**src/rtl/secuenciador_leds_pkg.sv**
```systemverilog
// -----------------------------------------------------------------------------
// secuenciador_leds_pkg
// Shared definitions for the LED sequencer:
//   modo_t  - operating mode encodings driven on the 2-bit `modo` port
//   dir_t   - walking direction used by the ping-pong mode
//   ancho_posicion() - width of the position bus for a given LED count
// -----------------------------------------------------------------------------
package secuenciador_leds_pkg;

    typedef enum logic [1:0] {
        MODO_MANUAL     = 2'b00,
        MODO_AUTO_ADEL  = 2'b01,
        MODO_AUTO_ATRAS = 2'b10,
        MODO_PINGPONG   = 2'b11
    } modo_t;

    typedef enum logic {
        DIR_ADEL  = 1'b0,
        DIR_ATRAS = 1'b1
    } dir_t;

    // Position bus width; at least one bit even for degenerate counts.
    function automatic int ancho_posicion(input int n);
        return (n > 1) ? $clog2(n) : 1;
    endfunction

endpackage

```
**src/rtl/secuenciador_leds_detector_flanco.sv**
```systemverilog
// -----------------------------------------------------------------------------
// detector_flanco
// Rising-edge detector for an already synchronised button level.
//   clk    in  clock
//   rst    in  synchronous active-high reset
//   nivel  in  button level
//   flanco out high in the cycle `nivel` is 1 and was 0 the cycle before
// The previous-level register resets to 1 so that a button held through
// reset is not seen as a press when reset is released.
// -----------------------------------------------------------------------------
module detector_flanco (
    input  logic clk,
    input  logic rst,
    input  logic nivel,
    output logic flanco
);

    logic nivel_ant;

    always_ff @(posedge clk) begin
        if (rst) begin
            nivel_ant <= 1'b1;
        end else begin
            nivel_ant <= nivel;
        end
    end

    assign flanco = nivel & ~nivel_ant;

endmodule

```
**src/rtl/secuenciador_leds.sv**
```systemverilog
// -----------------------------------------------------------------------------
// secuenciador_leds
// One-hot walking light over N_LEDS outputs with manual stepping and three
// auto-run modes (forward, reverse, ping-pong) paced by a programmable
// prescaler.
//   clk         in   clock, all state changes on the rising edge
//   rst         in   synchronous active-high reset
//   avanzar     in   button level, rising edge steps +1
//   retroceder  in   button level, rising edge steps -1
//   reiniciar   in   while high, position held at 0
//   modo        in   00 manual, 01 auto fwd, 10 auto rev, 11 ping-pong
//   periodo     in   clock cycles per auto step, 0 disables auto stepping
//   led         out  one-hot decode of position (active-low when ACTIVO_BAJO)
//   posicion    out  current position
//   vuelta      out  one-cycle pulse on wrap / ping-pong return to 0
// -----------------------------------------------------------------------------
module secuenciador_leds
    import secuenciador_leds_pkg::*;
#(
    parameter int N_LEDS      = 8,
    parameter int ACTIVO_BAJO = 1,
    parameter int PER_W       = 24
) (
    input  logic                                 clk,
    input  logic                                 rst,
    input  logic                                 avanzar,
    input  logic                                 retroceder,
    input  logic                                 reiniciar,
    input  logic [1:0]                           modo,
    input  logic [PER_W-1:0]                     periodo,
    output logic [N_LEDS-1:0]                    led,
    output logic [ancho_posicion(N_LEDS)-1:0]    posicion,
    output logic                                 vuelta
);

    localparam int               POS_W  = ancho_posicion(N_LEDS);
    localparam logic [POS_W-1:0] ULTIMA = POS_W'(N_LEDS - 1);
    localparam logic [POS_W-1:0] CERO   = '0;
    localparam logic [POS_W-1:0] UNO_P  = POS_W'(1);
    localparam logic [PER_W-1:0] UNO_C  = PER_W'(1);

    // -------------------------------------------------------------------------
    // State
    // -------------------------------------------------------------------------
    logic [POS_W-1:0] pos_q,    pos_d;
    dir_t             dir_q,    dir_d;
    logic [PER_W-1:0] presc_q,  presc_d;
    logic             vuelta_q, vuelta_d;
    modo_t            modo_q;

    modo_t modo_act;
    logic  flanco_av;
    logic  flanco_re;
    logic  paso_man;
    logic  cambio_modo;
    logic  ir_atras;
    logic  [N_LEDS-1:0] led_uno;

    assign modo_act = modo_t'(modo);

    // -------------------------------------------------------------------------
    // Button edge detection
    // -------------------------------------------------------------------------
    detector_flanco u_flanco_avanzar (
        .clk    (clk),
        .rst    (rst),
        .nivel  (avanzar),
        .flanco (flanco_av)
    );

    detector_flanco u_flanco_retroceder (
        .clk    (clk),
        .rst    (rst),
        .nivel  (retroceder),
        .flanco (flanco_re)
    );

    // Simultaneous forward and backward presses cancel each other and the
    // cycle is treated as having no manual event.
    assign paso_man    = flanco_av ^ flanco_re;
    assign cambio_modo = (modo_act != modo_q);

    // -------------------------------------------------------------------------
    // Wrapping step helpers
    // -------------------------------------------------------------------------
    function automatic logic [POS_W-1:0] siguiente(input logic [POS_W-1:0] p);
        return (p == ULTIMA) ? CERO : p + UNO_P;
    endfunction

    function automatic logic [POS_W-1:0] anterior(input logic [POS_W-1:0] p);
        return (p == CERO) ? ULTIMA : p - UNO_P;
    endfunction

    // -------------------------------------------------------------------------
    // State register
    // -------------------------------------------------------------------------
    always_ff @(posedge clk) begin
        if (rst) begin
            pos_q    <= CERO;
            dir_q    <= DIR_ADEL;
            presc_q  <= '0;
            vuelta_q <= 1'b0;
            modo_q   <= MODO_MANUAL;
        end else begin
            pos_q    <= pos_d;
            dir_q    <= dir_d;
            presc_q  <= presc_d;
            vuelta_q <= vuelta_d;
            modo_q   <= modo_act;
        end
    end

    // -------------------------------------------------------------------------
    // Next-state logic: reiniciar > manual edge > mode change > auto tick
    // -------------------------------------------------------------------------
    always_comb begin
        pos_d    = pos_q;
        dir_d    = dir_q;
        presc_d  = presc_q;
        vuelta_d = 1'b0;
        ir_atras = 1'b0;

        if (reiniciar) begin
            pos_d   = CERO;
            dir_d   = DIR_ADEL;
            presc_d = '0;
        end else if (paso_man) begin
            presc_d = '0;
            if (flanco_av) begin
                pos_d    = siguiente(pos_q);
                vuelta_d = (pos_q == ULTIMA);
            end else begin
                pos_d    = anterior(pos_q);
                vuelta_d = (pos_q == CERO);
            end
            // In ping-pong, direction only follows manual steps at the ends;
            // when the step coincides with entering ping-pong, the entry rule
            // is applied to the landing position.
            if (modo_act == MODO_PINGPONG) begin
                if (pos_d == ULTIMA) begin
                    dir_d = DIR_ATRAS;
                end else if (pos_d == CERO) begin
                    dir_d = DIR_ADEL;
                end else if (cambio_modo) begin
                    dir_d = DIR_ADEL;
                end
            end
        end else if (cambio_modo) begin
            presc_d = '0;
            if (modo_act == MODO_PINGPONG) begin
                dir_d = (pos_q == ULTIMA) ? DIR_ATRAS : DIR_ADEL;
            end
        end else if (modo_act == MODO_MANUAL || periodo == '0) begin
            presc_d = '0;
        end else if (presc_q >= periodo - UNO_C) begin
            // ">=" so that shortening periodo mid-count ticks right away.
            presc_d = '0;
            case (modo_act)
                MODO_AUTO_ADEL: begin
                    pos_d    = siguiente(pos_q);
                    vuelta_d = (pos_q == ULTIMA);
                end
                MODO_AUTO_ATRAS: begin
                    pos_d    = anterior(pos_q);
                    vuelta_d = (pos_q == CERO);
                end
                default: begin
                    // Ping-pong. The ends always force a turn, regardless of
                    // the stored direction, so the walk can never leave range.
                    ir_atras = (pos_q == ULTIMA) ||
                               (dir_q == DIR_ATRAS && pos_q != CERO);
                    if (ir_atras) begin
                        pos_d = pos_q - UNO_P;
                        if (pos_d == CERO) begin
                            dir_d    = DIR_ADEL;
                            vuelta_d = 1'b1;
                        end else begin
                            dir_d = DIR_ATRAS;
                        end
                    end else begin
                        pos_d = pos_q + UNO_P;
                        dir_d = (pos_d == ULTIMA) ? DIR_ATRAS : DIR_ADEL;
                    end
                end
            endcase
        end else begin
            presc_d = presc_q + UNO_C;
        end
    end

    // -------------------------------------------------------------------------
    // Outputs
    // -------------------------------------------------------------------------
    always_comb begin
        led_uno = '0;
        for (int unsigned i = 0; i < N_LEDS; i++) begin
            led_uno[i] = (pos_q == POS_W'(i));
        end
        led      = (ACTIVO_BAJO != 0) ? ~led_uno : led_uno;
        posicion = pos_q;
        vuelta   = vuelta_q;
    end

endmodule
```
**config.mk**
```make
export PLATFORM = asap7
export DESIGN_NAME = secuenciador_leds
export DESIGN_NICKNAME = d
export VERILOG_FILES = /design/src/rtl/secuenciador_leds_pkg.sv /design/src/rtl/secuenciador_leds_detector_flanco.sv /design/src/rtl/secuenciador_leds.sv
export SDC_FILE = /design/constraint.sdc
export NUM_CORES = 1
export LEC_CHECK = 0
export ABC_AREA = 1
export BUFFER_PORTS_ARGS = -buffer_cell BUFx2_ASAP7_75t_R
export CELL_PAD_IN_SITES_DETAIL_PLACEMENT = 1
export CELL_PAD_IN_SITES_GLOBAL_PLACEMENT = 1
export CORE_ASPECT_RATIO = 0.75
export CORE_UTILIZATION = 52
export CORNER = BC
export CTS_BUF_LIST = BUFx2_ASAP7_75t_R BUFx4_ASAP7_75t_R BUFx8_ASAP7_75t_R
export DETAILED_ROUTE_END_ITERATION = 8
export PLACE_DENSITY = 0.95
export SYNTH_ARGS = -nofsm -noshare
export SYNTH_HDL_FRONTEND = slang
export SYNTH_HIERARCHICAL = 1
export SYNTH_MINIMUM_KEEP_SIZE = 0
export SYNTH_SLANG_ARGS = --single-unit
export TNS_END_PERCENT = 5
```
**constraint.sdc**
```tcl
# times in ps, capacitances in fF
create_clock -name clk -period 480 [get_ports clk]
set_input_delay 24 -clock clk [delete_from_list [all_inputs] [get_ports clk]]
set_output_delay 24 -clock clk [all_outputs]
set_load 0.5 [all_outputs]
```
==> Word level (Yosys, flattened, before mapping) <==
Index checks and enable logic that the tools add are counted.
{ "totals": {"out_inout_bits": 12, "word_cells": 87, "regBits": 33, "in_bits": 31} }
{ "op_classes": {"reduce_logical": 16, "eq_ne": 20, "bitwise": 6, "add_sub_neg": 4, "n_mux": 33, "order_cmp": 1} }
{ "ops": {"columns": ["operator", "n"], "rows": [
  ["2-to-1 mux 3 bit", 10],
  ["adder 24 x 1 -> 24 bit, second input constant", 1],
  ["greater-or-equal comparator 24 bit", 1],
  ["zero test 24 bit", 1],
  ["subtractor 24 x 1 -> 24 bit, second input constant", 1],
  ["2-to-1 mux 1 bit", 21],
  ["equality test 3 bit, second input constant", 6],
  ["zero test 3 bit", 3],
  ["inverter 8 bit", 1],
  ["equality test 3 x 2 -> 1 bit, second input constant", 2],
  ["case mux 3 bit (2 select lines)", 1],
  ["AND reduction 6 bit", 1],
  ["nonzero test 3 bit", 2],
  ["OR reduction 6 bit", 1],
  ["equality test 2 bit, second input constant", 2],
  ["!= test 2 x 1 -> 1 bit, second input constant", 2],
  ["!= test 2 bit, second input constant", 2],
  ["!= test 4 x 1 -> 1 bit, second input constant", 1],
  ["OR reduction 2 bit", 2],
  ["adder 3 x 1 -> 3 bit, second input constant", 1],
  ["equality test 3 x 1 -> 1 bit, second input constant", 1],
  ["!= test 3 x 1 -> 1 bit, second input constant", 1],
  ["!= test 3 bit, second input constant", 1],
  ["AND reduction 3 bit", 1],
  ["other kinds (11)", 14]
]} }

==> Depth between registers and ports, before layout <==
Gate-level depths: netlist of run 1.
{ "logic_depth": {"ltp_word": 10, "ltp_mapped": 17, "depth_no_buf": 16} }

==> By module <==
The synthesis of run 1 kept the hierarchy.
{ "by_module_without_submodules": {"columns": ["module", "area_per_inst_um2", "cells_per_inst", "seq_area_each_um2", "n_inst"], "rows": [
  ["secuenciador_leds", 55.287, 489, 9.040, 1],
  ["detector_flanco", 0.685, 5, 0.292, 2]
]} }

==> Worst setup path before layout of run 1 <==
OpenSTA, ideal clock, no wires.
{ "synth_timing": {"path_kind": "input port to flip-flop", "start": "input port periodo[2]", "end": "register presc_q[23]", "t_arrival_ps": 309.4, "path_stages": 15, "path_slack_ps": 155.8, "n_path_buf": 2, "setup_ps": 14.7, "t_required_ps": 465.3, "path_cell_list": "NOR2x1 > NAND2x2 > NOR2x2 > NAND2x2 > NOR2x2 > XOR2x2 > XOR2x2 > NAND2x1 > NOR2x1 > NAND2x1 > AOI21x1 > OR4x1 > BUFx6f > BUFx12f > AOI21x1"} }
{ "synth_between": {"elab_chain_len": 3, "word_cells_on_any_way": 5, "classes_between": "add/sub: 1; order compare: 1; reduce/logical: 3"} }
{ "synth_rtl": {"columns": ["item", "line", "source"], "rows": [
  ["start: declaration", "secuenciador_leds.sv:30", "input logic [PER_W-1:0] periodo,"],
  ["subtractor 24 x 1 -> 24 bit / zero test 24 bit (equally long branches)", "secuenciador_leds.sv:155, secuenciador_leds.sv:153", null],
  ["greater-or-equal comparator 24 bit / logical OR 1 bit (equally long branches)", "secuenciador_leds.sv:155, secuenciador_leds.sv:153", null],
  ["OR reduction 6 bit (no line) *", null, null],
  ["end signal: assignment", "secuenciador_leds.sv:107", "presc_q <= presc_d;"],
  ["end: declaration", "secuenciador_leds.sv:47", "logic [PER_W-1:0] presc_q, presc_d;"]
]} }
Every way passes the cells marked *; elsewhere a longest branch is shown, timed or not.
A chain may end at the register's enable or synchronous reset.

==> Worst setup path after layout of run 1 <==
{ "layout_timing": {"start": "input port periodo[0]", "end": "register presc_q[0]"} }
The elaborated chain is that of the path after synthesis.

==> results.yml, run 1 <==
synth:
  synth_comb_area_leader: "simple AND/OR/NAND/NOR gates"
  yosys.cell_count.top_type: "INVx1_ASAP7_75t_R"
  synth_flop_cell: "DFFHQNx1_ASAP7_75t_R"
  synth.lib_cells_used.distinct: 31
  synth_warnings: 34
  synth_fp_nets: 530
  synth-seq-area-share: 0.170
  synthArstFlopShare: 0
  gate_count_after_technology_mapping: 499
  synth.largest_area_cell: "DFFHQNx1_ASAP7_75t_R"
  ys_top_cells_by_count: "82 x INVx1_ASAP7_75t_R, 73 x NOR2x1_ASAP7_75t_R, 61 x NAND2x1_ASAP7_75t_R"
  synth-compound-area-share: 0.230
  post_synth_and_or_nand_nor_area_fraction: 0.398
  post_synth_instance_area_sq_um: 56.7
  share_of_the_synthesized_area_in_the_top_cell_type: 0.170
  syn_avg_cell_area_sq_um: 0.114
  synth_fa_ha_area_frac: 0.00695
  postSynthRegisterBits: 33
  xor_xnor_share_of_the_synthesized_area: 0.110
  top_cells_by_area_synth: "DFFHQNx1_ASAP7_75t_R 17%, NOR2x1_ASAP7_75t_R 11%, OAI21x1_ASAP7_75t_R 9.5%, NAND2x1_ASAP7_75t_R 9.4%, XOR2x2_ASAP7_75t_R 9.3%"
floorplanning:
  area_enclosed_by_the_die_boundary_sq_um: 155
  floorplan.rows: 33
  die_height_microns: 11.0
  core_footprint_sq_um: 107
  die_x_microns: 14.1
  ios: 43
  initial_utilization: 0.530
routing:
  drtPass1Iterations: 2
  detail_route.wirelength.m2_microns: 477
  route.detailed.drc: 0
  wl_microns: 1100
  vias_per_cell: 6.66
  post_drt_wl_per_cell_microns: 1.81
  dr_vias: 4060
  detailroute.wirelength.m3_microns: 551
  iteration_0_drc_count_of_the_detailed_router: 71
  amount_of_wire_on_m4_after_detailed_routing_microns: 53
  final_antenna_net_count: 0
cts:
  cts-resized-gates: 0
  cts.repair_timing.setup_buffer_count: 0
  clk_pin_slew_ps: 16
  clk-insertion-delay-late_ps: 42
  cts-root-buf: "BUFx4_ASAP7_75t_R"
  cts_inserted_buffers: 5
  cts_tree: "built"
  cts_htree_levels: 2
  cts_buffer_depth: 2
  holdBufCountCts: 3
  cts.sink_count: 33
critical_path:
  crit_required_ps: 509
  cp_data_arrival_time_ps: 384
  kind_of_launch_point_of_the_worst_setup_path: "primary input"
  worst_setup_path_end_kind: "flop"
  critPathMaxFanout: 19
  critPathKind: "in -> reg"
placement:
  port_buffers: 42
  detailed_place_hpwl_microns: 922
  worst_slack_placed_ps: 90.3
  finalWeightedCongestion: 0.557
cells_and_area:
  diodes: 0
  drive_above_1_share: 0.270
  num-nets-final: 574
  area_growth_syn_to_layout_pct: 8.75
sta:
  final.period_utilization: 0.739
  postLayoutSetupSlackWorst_ps: 125
  timing_max_transition_violations_final: 0
  max_clock_freq_ghz: 2.82
  fin_setup_tns_ps: 0
  final_min_period_ps: 355
  timing_worst_slew_pin_value_ps: 62.4
  worst_skew_ps: 2.81
  timing_hold_violations_final: 0
  timing.max_slew.rel_slack: 0.805
  setup_repair_after_global_routing_missed_its_margin: "false"
  final-setup-viol-count: 0
global_route:
  grt_util_m4: 0.0167
  grt_remaining_overflow: 0
  first_pass_grt_wire_length_microns: 1840
  gr-usage-all-layers: 0.0898
  m3_usage: 0.189
  number_of_global_route_vias_before_repair: 3979
  pin_count_of_the_biggest_net_entering_global_routing: 20
  gr_peak_layer: "M2"
  groute.layer.m2.usage: 0.214
job:
  maxCapViolations: 0
power:
  vdd_drop_max_mv: 1.61
  share_clk_of_total_power: 0.272
  power_frac_seq: 0.435
  switching_share: 0.337
  internal_portion_of_total_power_mw: 0.161
  power.density_nw_per_um2: 3940
  static_power_due_to_leakage_nw: 37.9
  p_comb_frac: 0.293
  net-switching-power_mw: 0.0819
min_path:
  min-delay-path-class: "in -> reg"
status:
  run_status: "completed"
[metrics by stage]
stage	cells	hold WS, ps	area (sq um)	power [mW]	utilization
3_5_place_dp	599	38.6	60.7	0.180	0.568
6_report	610	6.04	61.6	0.243	0.577
3_3_place_gp	599	38.3	60.7	0.178	0.568
4_1_cts	610	5.72	61.6	0.244	0.577
5_1_grt	610	4.79	61.6	0.250	0.577
2_1_floorplan	499	20.4	56.7	0.165	-
[flip-flops by register name, summed over array words and instances, names as in the netlist]
name	count
modo_q	2
u_flanco_avanzar/nivel_ant	1
posicion	3
u_flanco_retroceder/nivel_ant	1
vuelta	1
dir_q	1
presc_q	24
[cell type report]
type                    instances  area, sq um
flip-flops and latches         33         9.62
repair buffers                 46         3.43
clock buffers                   5        0.510
well taps                      66         1.92
multi-input cells             373         42.2
clock inverters                 3        0.204
inverters                      84         3.70
fillers                       858         45.2
[worst paths after layout]
path	start	end	slack (ps)	depth (start not counted)
worst max register to register	presc_q[1]	presc_q[22]	167	13
worst min-delay path	avanzar	u_flanco_avanzar/nivel_ant	6	4
worst max-delay path	periodo[0]	presc_q[0]	125	15
worst min register to register	presc_q[23]	presc_q[23]	47	1
[worst max-delay path, cell delays in order]
cell and delay [ps]:
BUFx2_ASAP7_75t_R 14, NOR2x2_ASAP7_75t_R 16, NAND2x2_ASAP7_75t_R 32, NOR2x2_ASAP7_75t_R 32
NAND2x2_ASAP7_75t_R 34, NOR2x2_ASAP7_75t_R 13, XOR2x2_ASAP7_75t_R 31, XOR2x2_ASAP7_75t_R 23
NAND2x1_ASAP7_75t_R 9, NOR2x1_ASAP7_75t_R 9, NAND2x1_ASAP7_75t_R 15, AOI21x1_ASAP7_75t_R 15
OR4x1_ASAP7_75t_R 49, BUFx6f_ASAP7_75t_R 31, NOR2x1_ASAP7_75t_R 13
[per-layer routing]
| metal | up-vias | part of all wire |
|---|---|---|
| M6 | 0 | 0 |
| M5 | 0 | 0.019 |
| M1 | 1664 | - |
| M3 | 153 | 0.50 |
| M4 | 30 | 0.048 |
| M7 | - | 0 |
| M2 | 2213 | 0.43 |
[cell usage in the layout, fill, tap and decap left out, drive strengths merged, types with 3 or more instances in the layout]
master / synthesis / layout
DFFHQN: 33 / 33
AOI21: 43 / 43
XNOR2: 6 / 6
BUF: 9 / 51
OA21: 5 / 5
AND2: 12 / 12
AND3: 8 / 8
INV: 84 / 87
NAND3: 17 / 17
OAI21: 46 / 46
NAND2: 68 / 68
OR3: 3 / 3
NOR3: 9 / 9
AO21: 14 / 14
MAJ: 3 / 3
OR4: 3 / 3
XOR2: 33 / 33
NOR2: 93 / 93
[power by group through the flow]
stage	Clock (mW)	Combinational (mW)	Sequential [mW]
6_report	0.0661	0.0711	0.106
5_1_grt	0.0703	0.0742	0.106
4_1_cts	0.0666	0.0712	0.106
3_5_place_dp	0	0.0702	0.109
3_3_place_gp	0	0.0686	0.109
2_1_floorplan	0	0.0561	0.109
[kinds of logic (layout without fill, tap and decap cells)]
family	Yosys count	after routing
adder cells (fa/ha/maj)	3	3
AO/OA/AOI/OAI	115	115
buffers and inverters	93	138
flip-flops	33	33
XOR/XNOR	39	39
AND/OR/NAND/NOR	216	216
Power figures use the tool's default switching activity.
==> inputs of run 2 (changes only) <==
Settings changed: CORE_UTILIZATION 52 to 48, PLACE_DENSITY 0.95 to 0.91.
Clock period 480 ps to 340 ps, I/O delays scaled along.
==> run 2 against run 1 <==
Critical path depth down 2. Via count is 1.2% lower. Flip-flop and latch count stayed put. Power is 47% higher. Largest cell class unchanged. Final area grew 1.8%. Worst setup slack worse by 97 ps. Non-clock buffer count is 11 higher.
==> results.yml, run 2 (synthesized netlist as in run 1, its figures left out) <==
status:
  run_status: "completed"
global_route:
  number_of_global_route_vias_before_repair: 4066
  gr-usage-all-layers: 0.0841
  pin_count_of_the_biggest_net_entering_global_routing: 25
  grt_remaining_overflow: 0
  first_pass_grt_wire_length_microns: 1860
cells_and_area:
  registers.top_by_ff_count: "presc_q"
  diodes: 0
  final.fill_count: 911
  final_cells: 623
  num-nets-final: 585
  area_growth_syn_to_layout_pct: 10.7
  most_frequent_cells_in_the_layout: "82 x INVx1_ASAP7_75t_R, 73 x NOR2x1_ASAP7_75t_R, 61 x NAND2x1_ASAP7_75t_R"
  final_design_area_no_fill_sq_um: 62.7
  drive_above_1_share: 0.285
  largest_register_ffs: 24
  final_common_cell: "INVx1_ASAP7_75t_R"
  postLayoutCoreUtil: 0.548
routing:
  iteration_0_drc_count_of_the_detailed_router: 32
  drtPass1Iterations: 2
  final_antenna_net_count: 0
  route.detailed.drc: 0
  post_drt_wl_per_cell_microns: 1.74
  amount_of_wire_on_m4_after_detailed_routing_microns: 66
  detail_route.wirelength.m2_microns: 456
  detailroute.wirelength.m3_microns: 534
  wl_microns: 1080
  dr_vias: 4013
  vias_per_cell: 6.44
critical_path:
  critPathKind: "reg -> reg"
  kind_of_launch_point_of_the_worst_setup_path: "flop"
  cp_data_arrival_time_ps: 343
  r2r.worst_path.cells: 13
  worst_setup_path_end_kind: "flop"
  crit_required_ps: 372
  critPathMaxFanout: 6
floorplanning:
  ios: 43
  die_height_microns: 11.4
  area_enclosed_by_the_die_boundary_sq_um: 166
  initial_utilization: 0.495
  core_footprint_sq_um: 115
  die_x_microns: 14.5
  floorplan.rows: 34
placement:
  finalWeightedCongestion: 0.572
  worst_slack_placed_ps: -0.611
  total_cell_area_at_the_placement_stage_sq_um: 61.2
  port_buffers: 42
  detailed_place_hpwl_microns: 955
  place.detailed.instances: 606
job:
  maxCapViolations: 0
power:
  power.density_nw_per_um2: 5710
  vdd_drop_max_mv: 1.63
  static_power_due_to_leakage_nw: 39.0
sta:
  setup_repair_after_global_routing_missed_its_margin: "false"
  final-setup-viol-count: 0
  timing.max_slew.rel_slack: 0.775
  worst_skew_ps: 2.52
  timing_worst_slew_pin_value_ps: 71.9
  final_min_period_ps: 311
  postLayoutSetupSlackWorst_ps: 28.7
  timing_max_transition_violations_final: 0
  max_clock_freq_ghz: 3.21
  timing_hold_violations_final: 0
  final.period_utilization: 0.915
cts:
  cts_tree: "built"
  cts.sink_count: 33
  cts_inserted_buffers: 5
  clk-insertion-delay-late_ps: 42
  cts-root-buf: "BUFx4_ASAP7_75t_R"
  cts.repair_timing.setup_buffer_count: 0
  cts-resized-gates: 0
  cts_htree_levels: 2
  cts_buffer_depth: 2
  clk_pin_slew_ps: 17
min_path:
  hold-path-cell-count: 3
  min-delay-path-class: "in -> reg"
run 2: cell count changes in the layout (fill, tap and decap cells not counted), sizes merged:
cell / before / now
BUF: 51 / 63
INV: 87 / 86
run 2: worst max-delay path, cell delays in order, from the launching register on:
cell	delay, ps
DFFHQNx1_ASAP7_75t_R	46
NOR2x1_ASAP7_75t_R	17
AND2x2_ASAP7_75t_R	19
NAND2x1_ASAP7_75t_R	12
OR4x1_ASAP7_75t_R	35
NOR2x1_ASAP7_75t_R	15
NAND2x1_ASAP7_75t_R	12
NOR2x1_ASAP7_75t_R	18
NAND2x1_ASAP7_75t_R	18
NOR2x1_ASAP7_75t_R	22
NAND3x1_ASAP7_75t_R	24
OR3x1_ASAP7_75t_R	31
XOR2x2_ASAP7_75t_R	22
NOR2x1_ASAP7_75t_R	7
run 2: cell type report:
type                       count  area, sq um  area share
multi-input combinational    373         42.2       0.673
sequential                    33         9.62       0.153
inverter                      84         3.70      0.0590
timing repair buffer          57         4.36      0.0695
clock buffer                   6        0.685      0.0109
tap                           68         1.98      0.0316
clock inverter                 2        0.160     0.00256
run 2: stage by stage:
step	total power [mW]	setup TNS, ps	hold slack (ps)
floorplan	0.233	0	13.4
global placement	0.252	0	31.3
detailed placement	0.254	-0.611	31.9
CTS	0.360	0	0.156
finish	0.358	0	0.885
global route	0.370	0	2.40
run 2: routing by layer:
| metal | share of wire | up-vias | track usage |
|---|---|---|---|
| M1 | - | 1686 | - |
| M2 | 0.42 | 2174 | 0.200 |
| M3 | 0.49 | 122 | 0.171 |
| M4 | 0.061 | 31 | 0.0176 |
| M5 | 0.024 | 0 | 0.0182 |
| M6 | 0 | 0 | 0 |
| M7 | 0 | - | 0 |
run 2: path summary, 6_finish.rpt:
check | start | slack [ps] | end
worst min register to register | presc_q[23] | 46 | presc_q[23]
worst max register to register | presc_q[1] | 29 | presc_q[22]
worst max-delay path | presc_q[1] | 29 | presc_q[22]
worst min-delay path | modo[0] | 0.9 | modo_q[0]
run 2: what timing repair did:
item | 4_1_cts | 5_1_grt
hold endpoints to repair | 4 | 0
hold buffers | 9 | 0
endpoints found under the setup margin | 0 | 0
run 2: power breakdown:
group | total (mW) | switching, mW | internal, mW
Sequential | 0.149 | 0.00167 | 0.148
Clock | 0.107 | 0.0554 | 0.0517
Combinational | 0.102 | 0.0595 | 0.0424
==> inputs of run 3 (changes only) <==
Settings changed: CORE_UTILIZATION 48 to 45, PLACE_DENSITY 0.91 to 0.87, SLEW_MARGIN set to 20.
==> run 3 against run 2 <==
Power grew 1.9%. Sequential share of layout area is essentially flat. Hold slack lost 0.098 ps. First-iteration DRC count grew 63%. Non-clock buffer count grew 2. Clock-buffer cell count grew 1. Sequential power is essentially flat. Clock skew grew 0.64 ps. Critical endpoint unchanged. Largest cell class unchanged.
==> results.yml, run 3 (synthesized netlist as in run 1, its figures left out) <==
status:
  run_status: "completed"
routing:
  wl_microns: 1100
  vias_per_cell: 6.47
  drtPass1Iterations: 3
  dr_vias: 4056
  final_antenna_net_count: 0
  post_drt_wl_per_cell_microns: 1.75
  iteration_0_drc_count_of_the_detailed_router: 52
  route.detailed.drc: 0
sta:
  final.period_utilization: 0.913
  fin_setup_tns_ps: 0
  timing_hold_violations_final: 0
  timing_max_transition_violations_final: 0
  timing_worst_slew_pin_value_ps: 63.7
  worst_skew_ps: 3.16
  setup_repair_after_global_routing_missed_its_margin: "false"
  max_clock_freq_ghz: 3.22
  final-setup-viol-count: 0
  final_min_period_ps: 310
  timing.max_slew.rel_slack: 0.801
cells_and_area:
  largest_register_ffs: 24
  postLayoutCoreUtil: 0.516
  most_frequent_cells_in_the_layout: "82 x INVx1_ASAP7_75t_R, 73 x NOR2x1_ASAP7_75t_R, 61 x NAND2x1_ASAP7_75t_R"
  final_cells: 627
  num-nets-final: 587
  registers.top_by_ff_count: "presc_q"
  diodes: 0
  drive_above_1_share: 0.287
  final_common_cell: "INVx1_ASAP7_75t_R"
  area_growth_syn_to_layout_pct: 11.1
global_route:
  gr-usage-all-layers: 0.0803
  grt_remaining_overflow: 0
  first_pass_grt_wire_length_microns: 1880
  number_of_global_route_vias_before_repair: 4095
  pin_count_of_the_biggest_net_entering_global_routing: 15
placement:
  place.detailed.instances: 611
  port_buffers: 42
  detailed_place_hpwl_microns: 979
  finalWeightedCongestion: 0.563
floorplanning:
  initial_utilization: 0.465
  ios: 43
  floorplan.rows: 35
  die_x_microns: 15.0
  core_footprint_sq_um: 122
  area_enclosed_by_the_die_boundary_sq_um: 175
  die_height_microns: 11.7
critical_path:
  critical_path.cell_chain: "NOR2x1 -> AND2x2 -> NAND2x1 -> OR4x1 -> NOR2x1 -> NAND2x1 -> NOR2x1 -> NAND2x1 -> NOR2x1 -> NAND3x1 -> OR3x1 -> XOR2x2 -> NOR2x1"
  worst_setup_path_end_kind: "flop"
  crit_required_ps: 374
  timing.critical_path.buf_inv: 0
  r2r_start: "presc_q[1]"
  cp_slowest_stage_delay_ps: 47
  r2r.worst_path.cells: 13
  critical_path_cell_count: 13
  worst_path_max_delay_cell: "DFFHQNx1_ASAP7_75t_R"
  cpMostUsedCell: "NOR2x1_ASAP7_75t_R"
  critPathKind: "reg -> reg"
  regToRegEndpoint: "presc_q[22]"
  critical_path.top_delay_family: "simple AND/OR/NAND/NOR gates"
  ff2ff_setup_slack_ps: 30
  kind_of_launch_point_of_the_worst_setup_path: "flop"
  cp_data_arrival_time_ps: 344
  critPathMaxFanout: 6
cts:
  clk-insertion-delay-late_ps: 42
  cts-resized-gates: 0
  cts_inserted_buffers: 5
  cts_htree_levels: 2
  cts.sink_count: 33
  cts.repair_timing.setup_buffer_count: 0
  cts-root-buf: "BUFx4_ASAP7_75t_R"
  clk_pin_slew_ps: 15
  holdBufCountCts: 8
  cts_tree: "built"
  cts_buffer_depth: 2
min_path:
  min-delay-path-class: "in -> reg"
  hold_path_startpoint: "modo[0]"
  hold_path_end: "modo_q[0]"
  hold-path-cell-count: 3
power:
  vdd_drop_max_mv: 1.91
  static_power_due_to_leakage_nw: 39.2
  power.density_nw_per_um2: 5800
job:
  maxCapViolations: 0
run 3: through the flow:
step	area [sq um]	total power, mW	hold WS, ps	setup slack (ps)
3_3_place_gp	61.4	0.252	31.3	8.75
5_1_grt	62.9	0.374	1.37	17.9
4_1_cts	62.9	0.366	0.339	30.4
6_report	62.9	0.365	0.786	29.7
2_1_floorplan	56.7	0.233	13.4	22.8
3_5_place_dp	61.4	0.254	31.9	3.17
run 3: tightest hold or removal path, cell delays in order:
cell and delay [ps]:
BUFx2_ASAP7_75t_R 15, INVx1_ASAP7_75t_R 12, NOR2x1_ASAP7_75t_R 9
run 3: per-layer routing:
metal / vias to the layer above / global-route usage / wire [microns]
M4: 31 / 0.0159 / 54
M2: 2230 / 0.192 / 482
M5: 0 / 0.0141 / 26
M6: 0 / 0 / 0
M1: 1690 / - / -
M7: - / 0 / 0
M3: 105 / 0.165 / 532
run 3: final cells by class:
type	count	area, sq um
fillers	915	59.0
inverters	84	3.70
multi-input cells	373	42.2
clock buffers	7	0.860
repair buffers	59	4.43
flip-flops and latches	33	9.62
clock inverters	1	0.0583
well taps	70	2.04
run 3: how the worst max path moves through the flow:
stage / slack (ps) / start / endpoint
3_5_place_dp: 3 / periodo[8] / presc_q[12]
5_1_grt: 18 / presc_q[1] / presc_q[22]
3_3_place_gp: 9 / periodo[8] / presc_q[11]
4_1_cts: 30 / presc_q[1] / presc_q[22]
2_1_floorplan: 23 / periodo[2] / presc_q[23]
6_report: 30 / presc_q[1] / presc_q[22]
run 3: power breakdown:
part	leakage, nW	switching (mW)	internal [mW]
Clock	0.718	0.0517	0.0624
Sequential	5.38	0.00165	0.148
Combinational	33.1	0.0592	0.0422
Total	39.2	0.113	0.252
